[config.mk]
export PLATFORM = asap7
export DESIGN_NAME = stream_mux
export DESIGN_NICKNAME = d
export VERILOG_FILES = /design/src/rtl/mux_pkg.sv /design/src/rtl/rr_arbiter.sv /design/src/rtl/stream_mux.sv
export SDC_FILE = /design/constraint.sdc
export NUM_CORES = 1
export LEC_CHECK = 0
export ABC_AREA = 1
export BUFFER_PORTS_ARGS = -buffer_cell BUFx4_ASAP7_75t_R
export CAP_MARGIN = 40
export CORE_MARGIN = 2
export CORE_UTILIZATION = 58
export CORNER = WC
export CTS_CLUSTER_SIZE = 24
export DETAILED_ROUTE_END_ITERATION = 16
export GPL_ROUTABILITY_DRIVEN = 1
export PLACE_DENSITY = 0.89
export SLEW_MARGIN = 20
export SYNTH_ARGS = -nofsm -noshare
export SYNTH_HDL_FRONTEND = slang
export SYNTH_SLANG_ARGS = --single-unit
[constraint.sdc]
# times in ps, capacitances in fF
create_clock -name clk -period 1500 [get_ports clk]
set_clock_uncertainty 15 [all_clocks]
set_input_delay 150 -clock clk [delete_from_list [all_inputs] [get_ports clk]]
set_output_delay 150 -clock clk [all_outputs]
set_load 2 [all_outputs]
[src/rtl/mux_pkg.sv]
// Shared definitions for the stream multiplexer: mode encoding and index helpers.
package mux_pkg;

    typedef enum logic {
        MODE_FIXED = 1'b0,
        MODE_RR    = 1'b1
    } mode_e;

    // Next channel index after idx, wrapping at n-1 back to 0.
    function automatic int unsigned wrap_inc(input int unsigned idx, input int unsigned n);
        return (idx + 1 >= n) ? 0 : idx + 1;
    endfunction

    // Channel index reached k steps after base, wrapping modulo n.
    function automatic int unsigned wrap_add(input int unsigned base, input int unsigned k,
                                             input int unsigned n);
        return (base + k) % n;
    endfunction

endpackage

[src/rtl/rr_arbiter.sv]
// Round-robin request search: first asserted request at or after ptr, wrapping at N-1.
module rr_arbiter
    import mux_pkg::*;
#(
    parameter int unsigned N    = 4,
    parameter int unsigned SELW = (N > 2) ? $clog2(N) : 1
) (
    input  logic [N-1:0]    req,
    input  logic [SELW-1:0] ptr,
    input  logic            en,
    output logic            gnt_valid,
    output logic [SELW-1:0] gnt_idx
);

    logic [SELW-1:0] cand;

    always_comb begin
        gnt_valid = 1'b0;
        gnt_idx   = '0;
        cand      = '0;
        if (en) begin
            for (int unsigned k = 0; k < N; k++) begin
                cand = SELW'(wrap_add(32'(ptr), k, N));
                if (!gnt_valid && req[cand]) begin
                    gnt_valid = 1'b1;
                    gnt_idx   = cand;
                end
            end
        end
    end

endmodule

[src/rtl/stream_mux.sv]
// N-to-1 valid/ready stream multiplexer with fixed-select or round-robin arbitration
// and a single registered output stage sustaining one word per cycle.
module stream_mux
    import mux_pkg::*;
#(
    parameter int unsigned WIDTH = 8,
    parameter int unsigned N     = 4,
    localparam int unsigned SELW = (N > 2) ? $clog2(N) : 1
) (
    input  logic                 clk,
    input  logic                 rst_n,
    input  logic                 mode,
    input  logic [SELW-1:0]      select,
    input  logic [N-1:0]         in_valid,
    input  logic [N*WIDTH-1:0]   in_data,
    output logic [N-1:0]         in_ready,
    output logic                 out_valid,
    output logic [WIDTH-1:0]     out_data,
    output logic [SELW-1:0]      out_chan,
    input  logic                 out_ready
);

    logic            load_en;
    logic            grant_en;
    logic [SELW-1:0] ptr;

    logic            rr_valid;
    logic [SELW-1:0] rr_idx;
    logic            fix_valid;
    logic            gnt_valid;
    logic [SELW-1:0] gnt_idx;
    logic [WIDTH-1:0] gnt_data;

    // Output stage can accept a word when empty or draining this cycle; nothing is granted in reset.
    assign load_en  = !out_valid || out_ready;
    assign grant_en = load_en && rst_n;

    rr_arbiter #(
        .N    (N),
        .SELW (SELW)
    ) u_rr_arbiter (
        .req       (in_valid),
        .ptr       (ptr),
        .en        (grant_en),
        .gnt_valid (rr_valid),
        .gnt_idx   (rr_idx)
    );

    always_comb begin
        fix_valid = 1'b0;
        if (grant_en && (32'(select) < N)) begin
            fix_valid = in_valid[select];
        end
    end

    // Grant selection by mode; a mode/select change only steers this cycle's grant.
    always_comb begin
        gnt_valid = 1'b0;
        gnt_idx   = '0;
        if (mode_e'(mode) == MODE_RR) begin
            gnt_valid = rr_valid;
            gnt_idx   = rr_idx;
        end else begin
            gnt_valid = fix_valid;
            gnt_idx   = select;
        end
    end

    always_comb begin
        in_ready = '0;
        if (gnt_valid) begin
            in_ready[gnt_idx] = 1'b1;
        end
    end

    always_comb begin
        gnt_data = '0;
        for (int unsigned i = 0; i < N; i++) begin
            if (gnt_idx == SELW'(i)) begin
                gnt_data = in_data[i*WIDTH +: WIDTH];
            end
        end
    end

    // Output register and round-robin pointer; a granted channel always transfers.
    always_ff @(posedge clk) begin
        if (!rst_n) begin
            out_valid <= 1'b0;
            out_data  <= '0;
            out_chan  <= '0;
            ptr       <= '0;
        end else begin
            if (gnt_valid) begin
                out_valid <= 1'b1;
                out_data  <= gnt_data;
                out_chan  <= gnt_idx;
                ptr       <= SELW'(wrap_inc(32'(gnt_idx), N));
            end else if (out_ready) begin
                out_valid <= 1'b0;
            end
        end
    end

endmodule

-- Word level (Yosys, flattened, before mapping)
Cells that the tools add are included.
- bitwise gates (word level): 0
- divide/modulo/power cells: 0
- reduce and logical (&&, ||, !) cells: 12
- equal/unequal tests: 3
- mux-type cells: 36
- multipliers: 0
- order comparisons: 8
- shifts and indexed selects: 0
- add/sub/neg operators: 4
- operators by type and width (cell ; count):
    $mux W8 ; 4
    $lt A2 B3 Y1 const B ; 6
    $mux W1 ; 18
    $mux W2 ; 7
    $bmux W1 S2 ; 5
    $logic_and A1 B1 Y1 ; 5
    $add A2 B2 Y2 const B ; 2
    $eq A2 B2 Y1 const B ; 2
    $logic_not A1 Y1 ; 4
    $mux W4 ; 1
    $add A2 B1 Y3 const B ; 1
    $ge A3 B3 Y1 const B ; 1
    $add A2 B1 Y2 const B ; 1
    $demux W1 S2 ; 1
    $eq A2 B1 Y1 const B ; 1
    $ge A2 B1 Y1 const B ; 1
    $logic_not A2 Y1 ; 1
    $reduce_bool A2 Y1 ; 1
    $logic_or A1 B1 Y1 ; 1
- memories kept: 0
- register bits: 13
- output and inout bits: 15
- logic and storage cells: 67
- bits in read-only memories: 0
- bits in writable memories: 0
- latch bits: 0

-- Longest topological paths before layout
- word-level depth: 22
- mapped depth: 14

-- Hierarchy
A second synthesis with hierarchy kept.
- cells, all modules: 209
- area total of the unflattened synthesis: 25.777 µm²
- modules (own cells, without submodules) (module ; sequential area each (µm²) ; times used ; cells each ; area an instance (µm²)):
    stream_mux ; 3.791 ; 1 ; 162 ; 20.835
    rr_arbiter ; 0.000 ; 1 ; 47 ; 4.943

-- Worst setup path after synthesis
Ideal clock, no wire load.
- kind: in2out
- start: in in_valid[2]
- end: out in_ready[3]
- stages: 12
- data arrival time: 480.1 ps
- path slack: 854.9 ps
- cell sequence: INVx1 > NAND2x1 > NAND2x1 > NOR2x2 > NOR2x2 > NAND2x2 > OAI21x1 > OAI21x1 > BUFx6f > BUFx6f > NAND2x1 > NOR2x1
- cells in the longest elaborated chain, start to end: 22
- elaborated cells on any way between the ends: 38
- those cells by class: order compare (2); mux (29); reduce/logical (7)
- RTL lines (what ; RTL line ; source):
    start: declaration ; stream_mux.sv:14 ; input logic [N-1:0] in_valid,
    $bmux W1 S2 ; rr_arbiter.sv:24 ; if (!gnt_valid && req[cand]) begin
    $mux W1 (not written as such) ; rr_arbiter.sv:24 ;
    $mux W1 ; rr_arbiter.sv:24 ;
    $mux W1 ; rr_arbiter.sv:21 ; if (en) begin
    $logic_not A1 Y1 ; rr_arbiter.sv:24 ;
    $logic_and A1 B1 Y1 ; rr_arbiter.sv:24 ;
    $mux W1 ; rr_arbiter.sv:24 ;
    $mux W1 ; rr_arbiter.sv:21 ;
    (+6 left out) ; - ;
    $mux W2 ; rr_arbiter.sv:24 ;
    $mux W2 ; rr_arbiter.sv:21 ;
    $mux W2 ; stream_mux.sv:60 ; if (mode_e'(mode) == MODE_RR) begin
    $lt A2 B3 Y1 (not written as such) or $ge A2 B1 Y1 (tied branches) ; stream_mux.sv:72 ; in_ready[gnt_idx] = 1'b1;
    $logic_and A1 B1 Y1 (not written as such) ; stream_mux.sv:72 ;
    $mux W1 (not written as such) ; stream_mux.sv:72 ;
    $demux W1 S2 ; stream_mux.sv:72 ;
    $mux W4 (*) ; stream_mux.sv:71 ; if (gnt_valid) begin
    end: declaration ; stream_mux.sv:16 ; output logic [N-1:0] in_ready,
Mark *: on every way between the ends. The rest lies on a longest branch, timed or not. The select of a mux whose other input is x is not followed.

-- Final worst setup path
- start: reg ptr[0]
- end: out in_ready[0]
- cells in the longest elaborated chain, start to end: 22
- elaborated cells on any way between the ends: 38
- those cells by class: add/sub (3); order compare (2); mux (26); reduce/logical (7)
- RTL lines (what ; RTL line ; source):
    start: declaration ; stream_mux.sv:25 ; logic [SELW-1:0] ptr;
    start signal: assignment ; stream_mux.sv:97 ; ptr <= SELW'(wrap_inc(32'(gnt_idx), N));
    $bmux W1 S2 ; rr_arbiter.sv:24 ;
    $mux W1 (not written as such) ; rr_arbiter.sv:24 ;
    $mux W1 ; rr_arbiter.sv:24 ;
    $mux W1 ; rr_arbiter.sv:21 ;
    $logic_not A1 Y1 ; rr_arbiter.sv:24 ;
    $logic_and A1 B1 Y1 ; rr_arbiter.sv:24 ;
    $mux W1 ; rr_arbiter.sv:24 ;
    $mux W1 ; rr_arbiter.sv:21 ;
    (+6 left out) ; - ;
    $mux W2 ; rr_arbiter.sv:24 ;
    $mux W2 ; rr_arbiter.sv:21 ;
    $mux W2 ; stream_mux.sv:60 ;
    $lt A2 B3 Y1 (not written as such) or $ge A2 B1 Y1 (tied branches) ; stream_mux.sv:72 ;
    $logic_and A1 B1 Y1 (not written as such) ; stream_mux.sv:72 ;
    $mux W1 (not written as such) ; stream_mux.sv:72 ;
    $demux W1 S2 ; stream_mux.sv:72 ;
    $mux W4 (*) ; stream_mux.sv:71 ;
Marks and branches as above.

==> run_results.csv <==
group,metric,value,unit
critical_path,crit_required,1335,ps
sta,max_freq,1.17,GHz
power,p_int,0.0213,mW
yosys,async_flop_share,0,
yosys,synth_comb_area_leader,"simple AND/OR/NAND/NOR gates",
global_route,grt_max_degree,19,
clocking,cts-htree-levels,1,
power,power.density,1170,nW/um^2
die,die_h,10.6,um
clocking,cts_buffers,3,
clocking,post-cts-setup-buffer-count,0,
clocking,clk_pin_slew,40,ps
route,num_vias,1998,
clocking,clk_latency,62,ps
worst_hold_path,min_to,"out_data[4]",
die,start_util,0.625,
route,avgViaCountPerCell,5.91,
clocking,cts-hold-fix-buffers,0,
worst_hold_path,hold_depth,2,
sta,maxSlewViolCount,0,
power,vdd_drop_max,0.000478,V
place,gp_congestion,0.531,
power,p_sw,0.0162,mW
outcome,status,"complete, no violations",
yosys,synth_seq_cells,13,
layout,multi_input_area,17.4,sq um
global_route,grt_overflow,0,
global_route,grt_pass1_vias,1919,
layout,finalNetCount,335,
sta,hold_viol,0,
global_route,track_usage,0.0619,
sta,hold_slack,84.3,ps
worst_hold_path,hold_path_class,"flip-flop to flip-flop",
power,switching_share,0.428,
power,total_power,0.0378,mW
die,die_w,10.6,um
die,core,40.6,sq um
yosys,synth_nets,277,
critical_path,cpMaxStageDelayCell,"DFFHQNx1",
place,io_buffers,56,
critical_path,arrival,691,ps
place,pre_cts_ws,636,ps
yosys,ys_seq_area_frac,0.150,
critical_path,crit_type,"flip-flop to primary output",
clocking,root_buffer,"BUFx2",
yosys,synthAdderAreaFrac,0,
clocking,cts_tree,"done",
yosys,synth_compound_area_frac,0.230,
critical_path,critPathMaxFanout,11,
layout,area.growth.synth_to_final,27.0,%
sta,fin_crit,856,ps
sta,rsz0062_at_grt,"no",
worst_hold_path,worstHoldStart,"out_data[4]",
layout,seq_area,3.79,sq um
critical_path,crit_chain,"BUFx6f -> NAND2x1 -> INVx1 -> NOR2x1 -> NAND2x2 -> NOR2x1 -> NAND2x2 -> NAND2x1 -> AOI21x1 -> BUFx2 -> NAND2x2 -> NOR2x1 -> BUFx4",
layout,drive_gt1_frac,0.308,
sta,worst_pin_slew,203,ps
critical_path,worstReg2RegEnd,"out_data[3]",
power,clkPwrFrac,0.126,
yosys,synth_ff_type,"DFFHQNx1",
route,routed_wirelength,579,um
die,ioPinCount,57,
route,antenna_left,0,
yosys,synth_cell_type_count,22,
job,maxCapViolations,0,
critical_path,regToRegStartpoint,"ptr[0]",
yosys,synthXorXnorAreaFrac,0.0127,
yosys,yosys.area_share.simple,0.445,
place,placedCellCount,330,
power,power_frac_seq,0.263,
layout,fin_cells,338,
clocking,post_cts_resize_count,0,
critical_path,rrSetupSlack,842,ps
critical_path,ff2ff_path_depth,13,
yosys,synthCells,235,
route,drt-initial-drc-count,10,
place,dp_hpwl,508,um
layout,fill_cells,203,
die,die_area,113,sq um
clocking,clock-sinks,13,
clocking,clk_path_buf_depth,2,
yosys,syn_avg_cell_area,0.108,sq um
critical_path,crit_path_end_kind,"primary output",
route,drc,0,
power,combPwrFrac,0.611,
layout,diodes,0,
sta,fin_ws,644,ps
critical_path,start_kind,"flip-flop",
yosys,syn_area,25.4,sq um
route,drtPass1Iterations,4,
power,p_leak,368,nW
global_route,grt_pass1_wl,905,um
die,rows,23,
sta,timing.setup.tns,0,ps
sta,setup_viol,0,
sta,timing.slew.headroom,0.366,
critical_path,max_stage_delay,124,ps
yosys,yosys_warnings,1,
sta,fin_crit_sh,0.571,
route,wire_per_inst,1.71,um
power by group through the flow:
stage / clock [mW] / sequential [mW] / combinational, mW
detailed placement: 0 / 0.0105 / 0.0223
global placement: 0 / 0.0105 / 0.0218
floorplan: 0 / 0.0100 / 0.0181
global route: 0.00500 / 0.0100 / 0.0241
finish: 0.00478 / 0.00995 / 0.0231
CTS: 0.00474 / 0.0102 / 0.0224
stage by stage:
step / area (sq um) / util
CTS: 31.7 / 0.781
detailed placement: 31.4 / 0.774
global placement: 31.1 / 0.767
global route: 32.2 / 0.794
floorplan: 25.4 / -
finish: 32.2 / 0.794
layer usage:
layer  track usage  wire length [um]  part of all wire
M7               0                 0                 0
M6               0                 0                 0
M5          0.0211                33             0.057
M4          0.0176                48             0.083
M3           0.129               283              0.49
M2           0.131               214              0.37
Yosys cell counts, types with 4 or more instances:
library cell,instances,area share
AOI21x1,25,0.12
NAND2x1,29,0.10
NOR3x1,33,0.21
NOR2x1,19,0.066
BUFx6f,5,0.029
NAND2x2,6,0.035
OAI21x1,9,0.041
DFFHQNx1,13,0.15
AO21x1,13,0.045
INVx1,60,0.10
NOR2x2,4,0.023
OA21x2,6,0.024
logic make-up (layout without fill, tap and decap cells):
kind of cell | count (synthesis) | count (layout)
and+or+nand+nor | 94 | 94
AOI/OAI and AO/OA | 54 | 54
xor gates and xnor gates | 2 | 2
buffers and inverters | 72 | 129
DFF | 13 | 13
critical path, delay by kind of cell (launching register included):
kind                   cells  cell delay [ps]
AND/OR/NAND/NOR            8              242
buffers and inverters      4              211
flip-flops                 1              124
AO/OA/AOI/OAI              1               47
layout by cell type, fill, tap and decap left out:
cell,count
NOR3x1,33
NOR2x1,19
BUFx2,6
AND2x2,2
NOR2x2,4
BUFx4,56
OA21x2,6
OAI21x1,9
BUFx6f,4
AO21x1,13
NAND2x1,29
BUFx4f,1
INVx1,60
NAND2x2,6
NAND3x1,1
AOI21x1,25
XOR2x2,1
DFFHQNx1,13
BUFx3,1
OA211x2,1
INVx3,1
XNOR2x2,1
worst max-delay path by stage:
stage                           start           to  slack [ps]  depth (start not counted)
after global placement         ptr[0]  in_ready[1]         645                          9
after global routing           ptr[0]  in_ready[1]         620                          9
after CTS                      ptr[0]  in_ready[1]         560                          9
after floorplan           in_valid[2]  in_ready[3]         855                         12
final                          ptr[0]  in_ready[0]         644                         13
after detailed placement       ptr[0]  in_ready[1]         636                          9
sequential cells by signal, summed over array words and instances, names as in the netlist:
signal,cells
ptr,2
out_chan,2
out_valid,1
out_data,8
layout make-up:
class,instances,share of cell area
multi-input combinational,150,0.541
timing repair buffer,64,0.206
clock buffer,4,0.00905
inverter,61,0.0837
tap,46,0.0416
sequential,13,0.118
Power figures use the tool's default switching activity.
